### src/rtl/mux_sel_arbiter_4_pkg.sv
// Purpose: shared widths, types, FSM encoding and helpers for the 4-way
//          round-robin mux-select arbiter.
// Contents: N_REQ/SEL_W widths, req_t/sel_t types, state_t encoding,
//           sel_to_onehot() and sel_next() helpers.
package mux_sel_arbiter_4_pkg;

    localparam int unsigned N_REQ = 4;
    localparam int unsigned SEL_W = 2;

    typedef logic [N_REQ-1:0] req_t;
    typedef logic [SEL_W-1:0] sel_t;

    typedef enum logic {
        ST_IDLE  = 1'b0,
        ST_GRANT = 1'b1
    } state_t;

    // One-hot grant vector for a select value
    function automatic req_t sel_to_onehot(input sel_t s);
        req_t v;
        v    = '0;
        v[s] = 1'b1;
        return v;
    endfunction

    // Next requester in round-robin order, wrapping 3 -> 0
    function automatic sel_t sel_next(input sel_t s);
        return s + sel_t'(1);
    endfunction

endpackage

### src/rtl/mux_sel_arbiter_4_if.sv
// Purpose: requester/consumer handshake bundle between the arbiter and its
//          surroundings (requesters, mux_4_1, downstream consumer).
// Signals: req[3:0]   requester i holds a word on mux input i
//          out_ready  downstream accepts the mux output this cycle
//          sel[1:0]   registered mux select
//          grant[3:0] registered one-hot of sel while granted
//          out_valid  combinational mux-output valid
//          ack[3:0]   combinational one-hot accept pulse back to requesters
// Modports: master = arbiter side, slave = requester/consumer side.
interface mux_sel_arbiter_4_if;
    import mux_sel_arbiter_4_pkg::*;

    req_t req;
    logic out_ready;
    sel_t sel;
    req_t grant;
    logic out_valid;
    req_t ack;

    modport master (
        input  req, out_ready,
        output sel, grant, out_valid, ack
    );

    modport slave (
        output req, out_ready,
        input  sel, grant, out_valid, ack
    );

endinterface

### src/rtl/mux_sel_arbiter_4_rr_pick_4.sv
// Purpose: combinational round-robin picker. Finds the first set bit of
//          i_req scanning i_start, i_start+1, ... modulo 4.
// Ports: i_req[3:0]  request vector
//        i_start[1:0] highest-priority position
//        o_found     any request set
//        o_idx[1:0]  winning position (i_start when nothing is found)
module rr_pick_4
    import mux_sel_arbiter_4_pkg::*;
(
    input  req_t i_req,
    input  sel_t i_start,
    output logic o_found,
    output sel_t o_idx
);

    sel_t w_cand;

    // Scan from the lowest priority upward so the highest-priority hit wins last
    always_comb begin
        o_found = 1'b0;
        o_idx   = i_start;
        w_cand  = i_start;
        for (int k = N_REQ - 1; k >= 0; k--) begin
            w_cand = i_start + sel_t'(k);
            if (i_req[w_cand]) begin
                o_found = 1'b1;
                o_idx   = w_cand;
            end
        end
    end

endmodule

### src/rtl/mux_sel_arbiter_4.sv
// Purpose: round-robin arbiter producing the select of a 4:1 data mux, with a
//          valid/ready handshake towards the mux-output consumer and bursts of
//          up to MAX_BURST accepted words per grant.
// Ports: clk  single clock, rising edge
//        rst  synchronous active-high reset
//        bus  mux_sel_arbiter_4_if.master (req, out_ready in;
//             sel, grant registered out; out_valid, ack combinational out)
module mux_sel_arbiter_4
    import mux_sel_arbiter_4_pkg::*;
#(
    parameter int unsigned MAX_BURST = 4
) (
    input  logic                       clk,
    input  logic                       rst,
    mux_sel_arbiter_4_if.master        bus
);

    localparam int unsigned       CNT_W    = (MAX_BURST > 1) ? $clog2(MAX_BURST) : 1;
    localparam logic [CNT_W-1:0]  CNT_LAST = CNT_W'(MAX_BURST - 1);

    state_t           r_state;
    sel_t             r_sel;
    req_t             r_grant;
    sel_t             r_ptr;
    logic [CNT_W-1:0] r_cnt;

    state_t           w_state_nxt;
    sel_t             w_sel_nxt;
    req_t             w_grant_nxt;
    sel_t             w_ptr_nxt;
    logic [CNT_W-1:0] w_cnt_nxt;

    logic             w_valid;
    logic             w_xfer;
    logic             w_rearb;
    sel_t             w_pick_start;
    logic             w_pick_found;
    sel_t             w_pick_idx;

    assign w_valid = (r_state == ST_GRANT) && bus.req[r_sel];
    assign w_xfer  = w_valid && bus.out_ready;
    // Grant ends when the burst is used up or the owner has nothing to offer
    assign w_rearb = (r_state == ST_GRANT) &&
                     ((w_xfer && (r_cnt == CNT_LAST)) || !bus.req[r_sel]);

    // IDLE resumes from the stored pointer; rearbitration starts after the owner
    assign w_pick_start = (r_state == ST_GRANT) ? sel_next(r_sel) : r_ptr;

    rr_pick_4 u_pick (
        .i_req   (bus.req),
        .i_start (w_pick_start),
        .o_found (w_pick_found),
        .o_idx   (w_pick_idx)
    );

    // State and datapath registers
    always_ff @(posedge clk) begin
        if (rst) begin
            r_state <= ST_IDLE;
            r_sel   <= '0;
            r_grant <= '0;
            r_ptr   <= '0;
            r_cnt   <= '0;
        end else begin
            r_state <= w_state_nxt;
            r_sel   <= w_sel_nxt;
            r_grant <= w_grant_nxt;
            r_ptr   <= w_ptr_nxt;
            r_cnt   <= w_cnt_nxt;
        end
    end

    // Next-state and next-register values
    always_comb begin
        w_state_nxt = r_state;
        w_sel_nxt   = r_sel;
        w_grant_nxt = r_grant;
        w_ptr_nxt   = r_ptr;
        w_cnt_nxt   = r_cnt;
        unique case (r_state)
            ST_IDLE: begin
                if (w_pick_found) begin
                    w_state_nxt = ST_GRANT;
                    w_sel_nxt   = w_pick_idx;
                    w_grant_nxt = sel_to_onehot(w_pick_idx);
                    w_cnt_nxt   = '0;
                end
            end
            ST_GRANT: begin
                if (w_rearb) begin
                    w_ptr_nxt = sel_next(r_sel);
                    w_cnt_nxt = '0;
                    if (w_pick_found) begin
                        w_sel_nxt   = w_pick_idx;
                        w_grant_nxt = sel_to_onehot(w_pick_idx);
                    end else begin
                        w_state_nxt = ST_IDLE;
                        w_grant_nxt = '0;
                    end
                end else if (w_xfer) begin
                    w_cnt_nxt = r_cnt + CNT_W'(1);
                end
            end
            default: w_state_nxt = ST_IDLE;
        endcase
    end

    // Handshake outputs; reset suppresses any transfer in its cycle
    always_comb begin
        bus.out_valid = w_valid && !rst;
        bus.ack       = r_grant & {N_REQ{w_xfer && !rst}};
    end

    assign bus.sel   = r_sel;
    assign bus.grant = r_grant;

endmodule

### src/flat_wrapper.sv
// flat-port wrapper written by rule: the top's interface ports become plain ports
module mux_sel_arbiter_4_flat import mux_sel_arbiter_4_pkg::*;
#(
    parameter int unsigned MAX_BURST = 4
)
  (clk, rst, bus_req, bus_out_ready, bus_sel, bus_grant, bus_out_valid, bus_ack);
  mux_sel_arbiter_4_if bus_i ();
  input  logic clk;
  input  logic rst;
  input wire logic [$bits(bus_i.req)-1:0] bus_req;
  input wire logic [$bits(bus_i.out_ready)-1:0] bus_out_ready;
  output wire logic [$bits(bus_i.sel)-1:0] bus_sel;
  output wire logic [$bits(bus_i.grant)-1:0] bus_grant;
  output wire logic [$bits(bus_i.out_valid)-1:0] bus_out_valid;
  output wire logic [$bits(bus_i.ack)-1:0] bus_ack;
  assign bus_i.req = bus_req;
  assign bus_i.out_ready = bus_out_ready;
  assign bus_sel = bus_i.sel;
  assign bus_grant = bus_i.grant;
  assign bus_out_valid = bus_i.out_valid;
  assign bus_ack = bus_i.ack;
  mux_sel_arbiter_4 #(.MAX_BURST(MAX_BURST)) u_core (.clk(clk), .rst(rst), .bus(bus_i));
endmodule
### config.mk
export PLATFORM = asap7
export DESIGN_NAME = mux_sel_arbiter_4_flat
export DESIGN_NICKNAME = d
export VERILOG_FILES = /design/src/rtl/mux_sel_arbiter_4_pkg.sv /design/src/rtl/mux_sel_arbiter_4_if.sv /design/src/rtl/mux_sel_arbiter_4_rr_pick_4.sv /design/src/rtl/mux_sel_arbiter_4.sv /design/src/flat_wrapper.sv
export SDC_FILE = /design/constraint.sdc
export NUM_CORES = 1
export LEC_CHECK = 0
export ABC_AREA = 1
export ABC_CLOCK_PERIOD_IN_PS = 740
export BUFFER_PORTS_ARGS = -buffer_cell BUFx4_ASAP7_75t_R
export CORE_MARGIN = 0.75
export CORE_UTILIZATION = 35
export CORNER = WC
export CTS_CLUSTER_DIAMETER = 30
export DETAILED_ROUTE_END_ITERATION = 8
export PLACE_DENSITY = 0.56
export SLEW_MARGIN = 10
export SYNTH_ARGS = -nofsm -noshare
export SYNTH_HDL_FRONTEND = slang
export SYNTH_HIERARCHICAL = 1
export SYNTH_MINIMUM_KEEP_SIZE = 0
export SYNTH_SLANG_ARGS = --single-unit
### constraint.sdc
# times in ps, capacitances in fF
create_clock -name clk -period 740 [get_ports clk]
set_clock_uncertainty 15 [all_clocks]
set_input_delay 222 -clock clk [delete_from_list [all_inputs] [get_ports clk]]
set_output_delay 222 -clock clk [all_outputs]
set_load 1 [all_outputs]
# Yosys cells after proc, flatten, opt, wreduce, memory -nomap -nowiden
# Cells that the tools add are included.
dict set report op_classes {
  addsub 5
  magnitude_cmp 7
  n_eq_ne 4
  mux 35
  n_bitwise 2
  n_reduce_logical 13
}
# cell n
set ops {}
lappend ops {{two-way mux 2 bit} 10}
lappend ops {{less-than comparator 2 x 3 -> 1 bit (second input constant)} 6}
lappend ops {{two-way mux 1 bit} 12}
lappend ops {{two-way mux 4 bit} 3}
lappend ops {{binary-select mux 1 bit (select 2 bit)} 5}
lappend ops {{case mux 2 bit (2 select lines)} 2}
lappend ops {{case mux 4 bit (2 select lines)} 1}
lappend ops {{logical AND 1 bit} 7}
lappend ops {{adder 2 x 1 -> 2 bit (second input constant)} 3}
lappend ops {{AND reduction 2 bit} 3}
lappend ops {{adder 2 bit (second input constant)} 2}
lappend ops {{bitwise AND 4 bit} 1}
lappend ops {{inequality test 2 bit (second input constant)} 2}
lappend ops {{inequality test 3 bit (second input constant)} 1}
lappend ops {{demux 1 bit (select 2 bit)} 1}
lappend ops {{equality test 2 bit (second input constant)} 1}
lappend ops {{>= comparator 2 x 1 -> 1 bit (second input constant)} 1}
lappend ops {{zero test 1 bit} 2}
lappend ops {{case mux 1 bit (2 select lines)} 1}
lappend ops {{logical OR 1 bit} 1}
lappend ops {{inverter 1 bit} 1}
dict set report word_totals {
  register_bits 11
  out_inout_bits 11
}

# Longest topological paths before layout
# Gate-level depths: netlist of the first run.
dict set report logic_depth {
  depth_word 16
  depth_mapped 17
}

# Modules after synthesis
# The synthesis of the first run kept the hierarchy.
# module instances cells_per_inst area_each_um2 seq_area_each_um2
set modules_own_cells {}
lappend modules_own_cells {mux_sel_arbiter_4 1 98 12.072 3.208}
lappend modules_own_cells {rr_pick_4 1 48 4.899 0.000}

# Worst setup path before layout of the first run
# Ideal clock, no wire load.
dict set report synth_path {
  path_kind {input-to-output}
  startpoint {in rst}
  endpoint {out bus_ack[0]}
  arrival_time_ps 412.1
  path_slack_ps 90.9
  cell_stages 5
  n_path_buf 1
  path_cell_list {BUFx2 > INVx1 > AND2x4 > NAND2x2 > NOR2x1}
}
dict set report synth_between {
  elab_chain_cells 3
}
# item line_no
set synth_lines {}
lappend synth_lines {{from (decl)} flat_wrapper.sv:9} ;# input logic rst;
lappend synth_lines {{zero test 1 bit} mux_sel_arbiter_4.sv:111} ;# bus.ack = r_grant & {N_REQ{w_xfer && !rst}};
lappend synth_lines {{logical AND 1 bit} mux_sel_arbiter_4.sv:111}
lappend synth_lines {{bitwise AND 4 bit} mux_sel_arbiter_4.sv:111}
lappend synth_lines {{to (decl)} flat_wrapper.sv:15} ;# output wire logic [$bits(bus_i.ack)-1:0] bus_ack;
# Every way passes these cells.

# Worst setup path in the final report of the first run
dict set report layout_path {
  startpoint {in bus_req[3]}
  endpoint {out bus_ack[3]}
}
dict set report layout_between {
  elab_chain_cells 6
}
# item line_no
set layout_lines {}
lappend layout_lines {{from (decl)} flat_wrapper.sv:10} ;# input wire logic [$bits(bus_i.req)-1:0] bus_req;
lappend layout_lines {{binary-select mux 1 bit (select 2 bit)} mux_sel_arbiter_4.sv:40} ;# assign w_valid = (r_state == ST_GRANT) && bus.req[r_sel];
lappend layout_lines {{two-way mux 1 bit (not written as such)} mux_sel_arbiter_4.sv:40}
lappend layout_lines {{logical AND 1 bit} mux_sel_arbiter_4.sv:40}
lappend layout_lines {{logical AND 1 bit} mux_sel_arbiter_4.sv:41} ;# assign w_xfer = w_valid && bus.out_ready;
lappend layout_lines {{logical AND 1 bit} mux_sel_arbiter_4.sv:111}
lappend layout_lines {{bitwise AND 4 bit} mux_sel_arbiter_4.sv:111}
# Every way passes these cells. The select of a mux whose other input is x is not followed.

==> qor.csv, run 1 <==
stage,metric,value,unit
outcome,status,completed,
clock_tree,cts.path.max_buffers,2,
synthesis,ys_types,27,
synthesis,async_flop_share,0,%
clock_tree,clock-root-buffer,BUFx2,
global_routing,grt_usage,5.40,%
global_routing,overflow,0,
sta,fin_crit_sh,96.7,%
setup_path,critPathKind,in2out,
setup_path,cp-start-kind,input port,
die,initial_core_util,36.4,%
sta,tns,0,ps
die,die_h,8.46,µm
final_layout,nNetsFinal,174,
die,coreArea,46.7,µm²
global_routing,grt_pass1_vias,1181,
die,rows,25,
setup_path,r2r_end,u_core/bus.grant[1],
synthesis,synth_area,17.0,µm²
place,port_buffers,17,
route,drc_errors,0,
synthesis,yosysSeqAreaShare,18.9,%
route,wl_per_cell,1.23,µm
clock_tree,cts_max_level,1,
clock_tree,cts.sinks,11,
clock_tree,cts_setup_buffers,0,
sta,finalCriticalPeriod,716,ps
route,first_pass_iters,2,
synthesis,synth_warnings,34,
synthesis,synth_area_per_cell,0.116,µm²
sta,setup-violations-final,0,
setup_path,r2r_slack,94,ps
route,postRouteAntennaNets,0,
place,place_ws,23.9,ps
setup_path,critPathSlowestCell,BUFx4,
clock_tree,cts_buffers,3,
synthesis,yosys.area_share.simple,34.6,%
clock_tree,cts.repair.resized,0,
synthesis,postSynthCellCount,146,
final_layout,drive_gt1_share,36.7,%
route,routed_wl,265,µm
worst_hold_path,worstHoldEndpoint,u_core/r_cnt[1],
power,peakVddDrop,1.10,mV
setup_path,arrival,479,ps
clock_tree,hold_buffers,0,
final_layout,n_fill_cell,263,
place,hpwl,234,µm
sta,fmax,1.40,GHz
worst_hold_path,min-delay-path-class,reg2reg,
final_layout,antenna_cells,0,
place,gp_congestion,0.503,
setup_path,r2r-start,u_core/r_state,
worst_hold_path,holdCritStartpoint,u_core/r_cnt[1],
sta,rsz0062_at_grt,no,
synthesis,syn-num-nets,153,
setup_path,worstPathCellList,BUFx4 -> OR2x2 -> NAND2x2 -> AOI21x1 -> AND2x4 -> NAND2x2 -> NOR2x1 -> BUFx4,
setup_path,endpoint_kind,output pin,
global_routing,grt_max_degree,10,
synthesis,synth_compound_area_share,29.9,%
clock_tree,clock_latency,62,ps
die,die_w,8.46,µm
synthesis,yosys.area_share.xor_xnor,1.98,%
route,vias,1138,
sta,finalHoldViolCount,0,
setup_path,reg2reg_depth,13,
clock_tree,cts.clk_slew.worst_paths,38,ps
sta,slew_viol_final,0,
synthesis,ys.flop_type,DFFHQNx1,
die,dieArea,71.6,µm²
power,cellPowerDensity,6680,nW/µm²
run,cap_viol_max_count,0,
route,m2_length,115,µm
route,m3WireLength,125,µm
route,wl_m4,10,µm
worst_hold_path,min_path_cells,1,
sta,tightestPinTransition,200,ps
setup_path,crit_fanout,4,
final_layout,area_growth,16.9,%
synthesis,synth_comb_area_leader,simple AND/OR/NAND/NOR gates,
sta,post-route-worst-setup-slack,24.2,ps
synthesis,ys_seq_elements,11,
power,leakage,234,nW
die,top_level_ports,18,
clock_tree,cts_tree,done,
route,drt_iter0_markers,21,
sta,slew_headroom,37.6,%
setup_path,crit_required,503,ps
global_routing,grt_pass1_wl,478,µm
route,highest_layer,M5,
setup_path,cpPeakStageDelay,43,ps
route,vias_per_cell,5.27,
synthesis,synthAdderAreaFrac,0,%
-- worst max-delay path by stage --
stage	start	to	slack, ps	depth (start not counted)
after floorplan	rst	bus_ack[0]	91	5
after global placement	bus_req[3]	bus_ack[3]	26	8
after detailed placement	bus_req[3]	bus_ack[3]	24	8
after CTS	bus_req[3]	bus_ack[3]	23	8
after global routing	bus_req[1]	bus_ack[1]	13	9
final	bus_req[3]	bus_ack[3]	24	8
-- worst max-delay path: cells and delay by family --
family	cells	cell delay (ps)
AO/OA/AOI/OAI	1	24
buffers and inverters	2	85
AND/OR/NAND/NOR	5	146
-- cell families after synthesis --
group                  after synthesis
buffers and inverters               30
AND/OR/NAND/NOR                     58
flip-flops                          11
XOR/XNOR                             2
AO/OA/AOI/OAI                       45
-- sequential cells by signal (all words and copies together) (netlist names) --
name / flops
u_core/bus.grant: 4
u_core/r_cnt: 2
u_core/bus.sel: 2
u_core/r_ptr: 2
u_core/r_state: 1
-- layer usage --
metal | global-route usage [%] | vias to the layer above
M7 | 0 | -
M6 | 0 | 0
M5 | 1.90 | 0
M4 | 1.92 | 19
M3 | 9.88 | 31
M2 | 12.7 | 588
M1 | - | 500
-- power by group --
| part | leakage [nW] | switching [mW] | internal [mW] |
|---|---|---|---|
| combinational | 196 | 0.0533 | 0.0399 |
| clock | 7.07 | 0.00497 | 0.00764 |
| sequential | 30.2 | 0.00439 | 0.0222 |
-- layout by cell type (no fill, tap or decap) --
cell type and count:
AND2x2 8, AND2x4 2, AO21x1 7, AOI211x1 1, AOI21x1 12, BUFx10 1
BUFx2 9, BUFx4 17, DFFHQNx1 11, INVx1 18, INVx11 1, INVx2 3
INVx8 1, NAND2x1 15, NAND2x2 7, NAND3x1 1, NOR2x1 19, NOR2x2 3
OA211x2 4, OA21x2 2, OAI21x1 19, OR2x2 1, OR3x2 1, OR4x1 1
XOR2x1 1, XOR2x2 1
-- Yosys cell counts (2+ instances only) --
cell type | n | share of area [%]
OAI21x1 | 19 | 13
BUFx2 | 3 | 1.3
OA211x2 | 4 | 2.7
NOR2x2 | 3 | 2.6
AO21x1 | 7 | 3.6
NAND2x1 | 15 | 7.7
AND2x2 | 8 | 4.1
BUFx12f | 2 | 3.1
AOI21x1 | 12 | 8.2
INVx2 | 3 | 1.0
DFFHQNx1 | 11 | 19
NAND2x2 | 7 | 6.0
AND2x4 | 2 | 1.7
NOR2x1 | 19 | 9.8
INVx1 | 18 | 4.6
OA21x2 | 2 | 1.2
-- stage by stage --
step | cell area, µm² | total power [mW] | utilization [%] | std cells | hold slack [ps]
after global placement | 19.4 | 0.120 | 41.6 | 212 | 63.1
after global routing | 19.8 | 0.139 | 42.5 | 216 | 67.7
after floorplan | 17.0 | 0.114 | - | 146 | 60.6
after CTS | 19.8 | 0.134 | 42.5 | 216 | 65.5
final | 19.8 | 0.133 | 42.5 | 216 | 65.2
after detailed placement | 19.4 | 0.121 | 41.6 | 212 | 65.6
-- area by class of cell --
class | count | area, µm² | area share, %
Tap cell | 50 | 1.46 | 7.35
Clock buffer | 4 | 0.423 | 2.13
Sequential cell | 11 | 3.21 | 16.2
Inverter | 23 | 1.30 | 6.54
Multi-Input combinational cell | 105 | 11.3 | 56.9
Timing Repair Buffer | 23 | 2.17 | 10.9
No activity file was read; power rests on OpenSTA's default activity.
==> run 2: changes to the inputs <==
Settings changed: CORE_UTILIZATION 35 to 51, MAX_ROUTING_LAYER set to M5, PLACE_DENSITY 0.56 to 0.74.
==> qor.csv, run 2 (same netlist as run 1, synthesis figures left out) <==
stage,metric,value,unit,change
die,top_level_ports,18,,unchanged
clock_tree,hold_buffers,0,,unchanged
sta,setup-violations-final,0,,unchanged
die,rows,21,,-16%
clock_tree,cts.sinks,11,,unchanged
die,dieArea,52.8,µm²,-26%
sta,rsz0062_at_grt,no,,
setup_path,arrival,489,ps,+10 ps
outcome,status,completed,,
sta,slew_viol_final,0,,unchanged
die,die_h,7.27,µm,-14%
power,peakVddDrop,3.88,mV,+250%
run,cap_viol_max_count,0,,unchanged
sta,fmax,1.38,GHz,-1.4%
final_layout,nNetsFinal,176,,+1.1%
setup_path,crit_required,503,ps,about the same
clock_tree,cts_tree,done,,
final_layout,antenna_cells,0,,unchanged
global_routing,grt_pass1_vias,1186,,+0.42%
route,wl_per_cell,1.30,µm,+6.4%
sta,fin_crit_sh,98.1,%,+1.4 points
clock_tree,cts.path.max_buffers,2,,unchanged
die,coreArea,32.5,µm²,-30%
global_routing,use_m3,16.4,%,+6.5 points
route,drt_iter0_markers,10,,-52%
place,gp_congestion,0.547,,+8.6%
setup_path,endpoint_kind,output pin,,
place,hpwl,234,µm,unchanged
route,first_pass_iters,2,,unchanged
worst_hold_path,worstHoldEndpoint,u_core/r_cnt[1],,
global_routing,grt_util_m2,15.2,%,+2.5 points
setup_path,crit_fanout,4,,unchanged
final_layout,drive_gt1_share,37.5,%,+0.75 points
route,wl_m4,6,µm,-40%
setup_path,cp-start-kind,input port,,
route,m3WireLength,155,µm,+24%
setup_path,r2r-start,u_core/r_state,,
route,m2_length,105,µm,-8.7%
setup_path,critPathKind,in2out,,
final_layout,n_fill_cell,193,,-27%
place,port_buffers,17,,unchanged
final_layout,postLayoutCoreUtil,60.5,%,+18 points
global_routing,grt_max_degree,10,,unchanged
clock_tree,clock_latency,60,ps,-2 ps
clock_tree,clock-root-buffer,BUFx2,,
sta,slew_headroom,37.3,%,-0.27 points
die,initial_core_util,52.3,%,+16 points
route,drc_errors,0,,unchanged
power,cellPowerDensity,6590,nW/µm²,-1.3%
global_routing,use_m4,1.31,%,-0.61 points
global_routing,grt_pass1_wl,482,µm,+0.84%
setup_path,r2r_slack,101,ps,+7 ps
worst_hold_path,holdCritStartpoint,u_core/r_cnt[1],,
clock_tree,cts.clk_slew.worst_paths,33,ps,-5 ps
sta,tns,0,ps,unchanged
global_routing,top_usage_layer,M3,,
route,postRouteAntennaNets,0,,unchanged
sta,finalHoldViolCount,0,,unchanged
final_layout,register_area,3.21,µm²,unchanged
route,vias_per_cell,5.60,,+6.4%
clock_tree,cts_max_level,1,,unchanged
power,p_total,0.129,mW,-2.4%
setup_path,reg2reg_depth,13,,unchanged
route,vias,1177,,+3.4%
route,routed_wl,274,µm,+3.4%
final_layout,area_growth,15.6,%,
die,die_w,7.27,µm,-14%
global_routing,overflow,0,,unchanged
final_layout,multi_input_area,11.3,µm²,unchanged
power,leakage,233,nW,-0.37%
sta,tightestPinTransition,201,ps,+0.877 ps
sta,finalCriticalPeriod,726,ps,+10.5 ps
clock_tree,cts_buffers,3,,unchanged
worst_hold_path,min_path_cells,1,,unchanged
final_layout,largest_reg_flops,4,,unchanged
global_routing,grt_usage,9.49,%,+4.1 points
worst_hold_path,min-delay-path-class,reg2reg,,
setup_path,r2r_end,u_core/bus.grant[1],,
final_layout,final_cell_mix,"NOR2x1 (19), OAI21x1 (19), INVx1 (18)",,
run 2: cell types whose count changed in the layout (fill, tap and decap cells not counted):
| cell | delta |
|---|---|
| BUFx10 | -1 |
| BUFx2 | +3 |
run 2: worst max-delay path, stage by stage:
cell and delay [ps]:
BUFx4 39, INVx1 18, NOR2x1 18, OAI21x1 32, AOI21x1 31, AND2x4 38
NAND2x2 26, NOR2x1 22, BUFx4 43
run 2: worst max-delay path by stage:
stage,startpoint,to,cells past startpoint
2_1_floorplan,rst,bus_ack[0],5
3_3_place_gp,bus_req[1],bus_ack[3],9
3_5_place_dp,bus_req[1],bus_ack[0],9
4_1_cts,bus_req[1],bus_ack[0],9
5_1_grt,bus_req[2],bus_ack[0],9
6_report,bus_req[2],bus_ack[0],9
run 2: layout make-up:
type,count,area share [%]
multi-input combinational,105,57.5
sequential,11,16.3
timing repair buffer,25,11.8
inverter,23,6.61
tap,42,6.24
clock buffer,4,1.49
run 2: metrics by stage:
step	instance area [µm²]	setup slack (ps)	instances	hold WS, ps
2_1_floorplan	17.0	90.9	146	60.6
3_3_place_gp	19.2	18.0	204	64.1
3_5_place_dp	19.2	10.6	204	63.5
4_1_cts	19.5	9.58	208	63.4
5_1_grt	19.6	2.73	210	67.8
6_report	19.6	13.7	210	64.0
run 2: report_power, final:
part | switching [mW] | internal (mW) | total [mW]
clock network | 0.00480 | 0.00426 | 0.00906
registers | 0.00459 | 0.0222 | 0.0268
logic | 0.0531 | 0.0402 | 0.0936
total | 0.0625 | 0.0666 | 0.129
run 2: what timing repair did:
action	in CTS	in global routing
gates resized for setup	0	0
setup endpoints to repair	0	1
setup buffers	0	2
run 2: routing by layer:
layer  vias to the layer above  part of all wire [%]
M2                         628                    38
M6                           0                     0
M3                          30                    57
M1                         505                     -
M5                           0                   2.2
M4                          14                   2.2
M7                           -                     0
==> run 3: changes to the inputs <==
Settings changed: ABC_AREA 1 to unset, PLACE_DENSITY 0.74 to 0.76.
==> qor.csv, run 3 <==
stage,metric,value,unit,change
outcome,status,completed,,
clock_tree,cts_setup_buffers,0,,unchanged
sta,fmax,1.37,GHz,-0.21%
route,vias_per_cell,6.21,,+11%
final_layout,nNetsFinal,141,,-20%
route,first_pass_iters,4,,+2
place,place_inst,165,,-19%
route,routed_wl,247,µm,-9.9%
sta,slew_headroom,64.3,%,+27 points
sta,finalHoldViolCount,0,,unchanged
place,gp_congestion,0.548,,+0.31%
clock_tree,cts.clk_slew.worst_paths,35,ps,+2 ps
final_layout,multi_input_area,8.57,µm²,-24%
final_layout,final_cell_area,16.2,µm²,-18%
route,drc_errors,0,,unchanged
power,swShare,33.0,%,-15 points
final_layout,final_cell_mix,"BUFx4 (17), INVx1 (14), NOR2x1 (12)",,
sta,tightestPinTransition,114,ps,-86.3 ps
die,coreArea,24.7,µm²,-24%
sta,rsz0062_at_grt,no,,
sta,slew_viol_final,0,,unchanged
place,place_ws,11.8,ps,+1.21 ps
synthesis,synth_top_area_cell,DFFHQNx1,,
final_layout,register_area,3.21,µm²,unchanged
worst_hold_path,holdCritStartpoint,u_core/r_cnt[1],,
place,port_buffers,17,,unchanged
synthesis,synth_warnings,34,,unchanged
global_routing,grt_pass1_wl,425,µm,-12%
route,drt_iter0_markers,20,,+10
place,placed_area,15.7,µm²,-18%
clock_tree,cts_buffers,3,,unchanged
die,initial_core_util,54.3,%,+2.0 points
setup_path,arrival,491,ps,+2 ps
final_layout,antenna_cells,0,,unchanged
die,die_w,6.62,µm,-8.9%
power,p_clk_share,23.4,%,+16 points
die,rows,18,,-14%
route,postRouteAntennaNets,0,,unchanged
power,internal_power,0.0360,mW,-46%
synthesis,ys.flop_type,DFFHQNx1,,
synthesis,postSynthCellCount,115,,-21%
die,dieArea,43.9,µm²,-17%
global_routing,grt_max_degree,12,,+2
final_layout,n_fill_cell,125,,-35%
setup_path,crit_fanout,5,,+1
clock_tree,clock-root-buffer,BUFx2,,
die,top_level_ports,18,,unchanged
global_routing,grt_pass1_vias,1070,,-9.8%
synthesis,ys_types,30,,+11%
synthesis,ys_seq_elements,11,,unchanged
final_layout,final_common_cell,BUFx4,,
run,cap_viol_max_count,0,,unchanged
sta,tns,0,ps,unchanged
sta,fin_crit_sh,98.4,%,+0.20 points
synthesis,yosysMostFrequentCell,INVx1,,
route,vias,1049,,-11%
clock_tree,clock_latency,60,ps,about the same
clock_tree,cts.repair.resized,0,,unchanged
synthesis,yosys-top-cells-count,"INVx1 (14), NOR2x1 (12), DFFHQNx1 (11)",,
clock_tree,cts_tree,done,,
final_layout,largest_reg_flops,4,,unchanged
power,pwr-share-seq,35.7,%,+15 points
clock_tree,cts.sinks,11,,unchanged
synthesis,async_flop_share,0,%,unchanged
route,wl_per_cell,1.46,µm,+12%
worst_hold_path,min-delay-path-class,reg2reg,,
setup_path,startpoint,bus_req[2],,
setup_path,cp-start-kind,input port,,
clock_tree,cts_max_level,1,,unchanged
sta,finalCriticalPeriod,728,ps,+1.52 ps
final_layout,instances_no_fill,169,,-20%
power,p_switching,0.0179,mW,-71%
synthesis,synth_top_area_share,24.0,%,+5.1 points
setup_path,crit_required,503,ps,about the same
power,leakage,201,nW,-14%
synthesis,ys_top_cells_by_area,"DFFHQNx1 (24%), NOR2x1 (7.8%), AND2x2 (6.5%)",,
power,p_comb_share,40.9,%,-31 points
synthesis,syn-num-nets,122,,-20%
power,cellPowerDensity,3340,nW/µm²,-49%
final_layout,drive_gt1_share,39.8,%,+2.3 points
synthesis,synth_area,13.4,µm²,-21%
die,die_h,6.62,µm,-8.9%
final_layout,area_growth,20.7,%,
global_routing,grt_usage,10.1,%,+0.65 points
setup_path,endpoint_kind,output pin,,
clock_tree,hold_buffers,0,,unchanged
synthesis,synth_area_per_cell,0.116,µm²,+0.12%
synthesis,yosysSeqAreaShare,24.0,%,+5.1 points
global_routing,overflow,0,,unchanged
sta,setup-violations-final,0,,unchanged
power,peakVddDrop,1.67,mV,-57%
clock_tree,cts.path.max_buffers,2,,unchanged
place,hpwl,203,µm,-13%
setup_path,critPathKind,in2out,,
sta,post-route-worst-setup-slack,12.2,ps,-1.52 ps
setup_path,r2r-start,u_core/r_state,,
run 3: cell types whose count changed in the layout (fill, tap and decap cells not counted), sizes merged, moves of 7 or more:
cell   previous run  this run
NAND2            22         6
NOR2             22        12
INV              23        16
AOI21            12         2
OAI21            19         0
run 3: final timing paths:
| path | end | slack [ps] | depth (start not counted) |
|---|---|---|---|
| max | bus_ack[3] | 12 | 7 |
| min | u_core/r_cnt[1] | 84 | 1 |
| max reg2reg | u_core/bus.grant[1] | 212 | 10 |
| min reg2reg | u_core/r_cnt[1] | 84 | 1 |
run 3: kinds of logic (layout without fill, tap and decap cells):
| logic type | count (synthesis) | in the layout | synth area share (%) |
|---|---|---|---|
| AND/OR/NAND/NOR | 46 | 46 | 31.7 |
| flip-flops | 11 | 11 | 24.0 |
| XOR/XNOR | 1 | 1 | 1.20 |
| buffers and inverters | 25 | 43 | 12.0 |
| AO/OA/AOI/OAI | 32 | 32 | 31.2 |
run 3: final cells by class:
type | count | share of cell area [%]
multi-input cells | 79 | 53.1
flip-flops and latches | 11 | 19.9
repair buffers | 23 | 13.4
well taps | 36 | 6.50
inverters | 16 | 4.51
clock buffers | 4 | 2.62
run 3: layer usage:
layer	wire (µm)	vias to the layer above	global-route usage, %	part of all wire (%)
M6	0	0	-	0
M3	119	47	16.3	48
M1	-	439	-	-
M2	102	551	16.4	41
M5	8	0	2.97	3.2
M7	0	-	-	0
M4	16	12	2.08	6.5
run 3: metrics by stage:
| stage | hold WS (ps) | total power, mW | util (%) |
|---|---|---|---|
| 6_report | 84.4 | 0.0540 | 65.5 |
| 5_1_grt | 88.0 | 0.0561 | 65.5 |
| 4_1_cts | 83.5 | 0.0540 | 65.5 |
| 3_5_place_dp | 82.1 | 0.0418 | 63.8 |
| 3_3_place_gp | 81.3 | 0.0414 | 63.8 |
| 2_1_floorplan | 76.3 | 0.0379 | - |
run 3: power by group through the flow:
stage / Clock, mW / Combinational [mW] / Sequential, mW
5_1_grt: 0.0133 / 0.0234 / 0.0194
6_report: 0.0126 / 0.0221 / 0.0193
2_1_floorplan: 0 / 0.0194 / 0.0185
3_5_place_dp: 0 / 0.0220 / 0.0197
4_1_cts: 0.0127 / 0.0221 / 0.0193
3_3_place_gp: 0 / 0.0217 / 0.0197
run 3: worst max-delay path, cell delays in order:
cell    delay (ps)
BUFx4           35
AND2x2          32
AO21x1          40
AO22x2          46
AND3x1          40
AND2x2          37
BUFx4           38
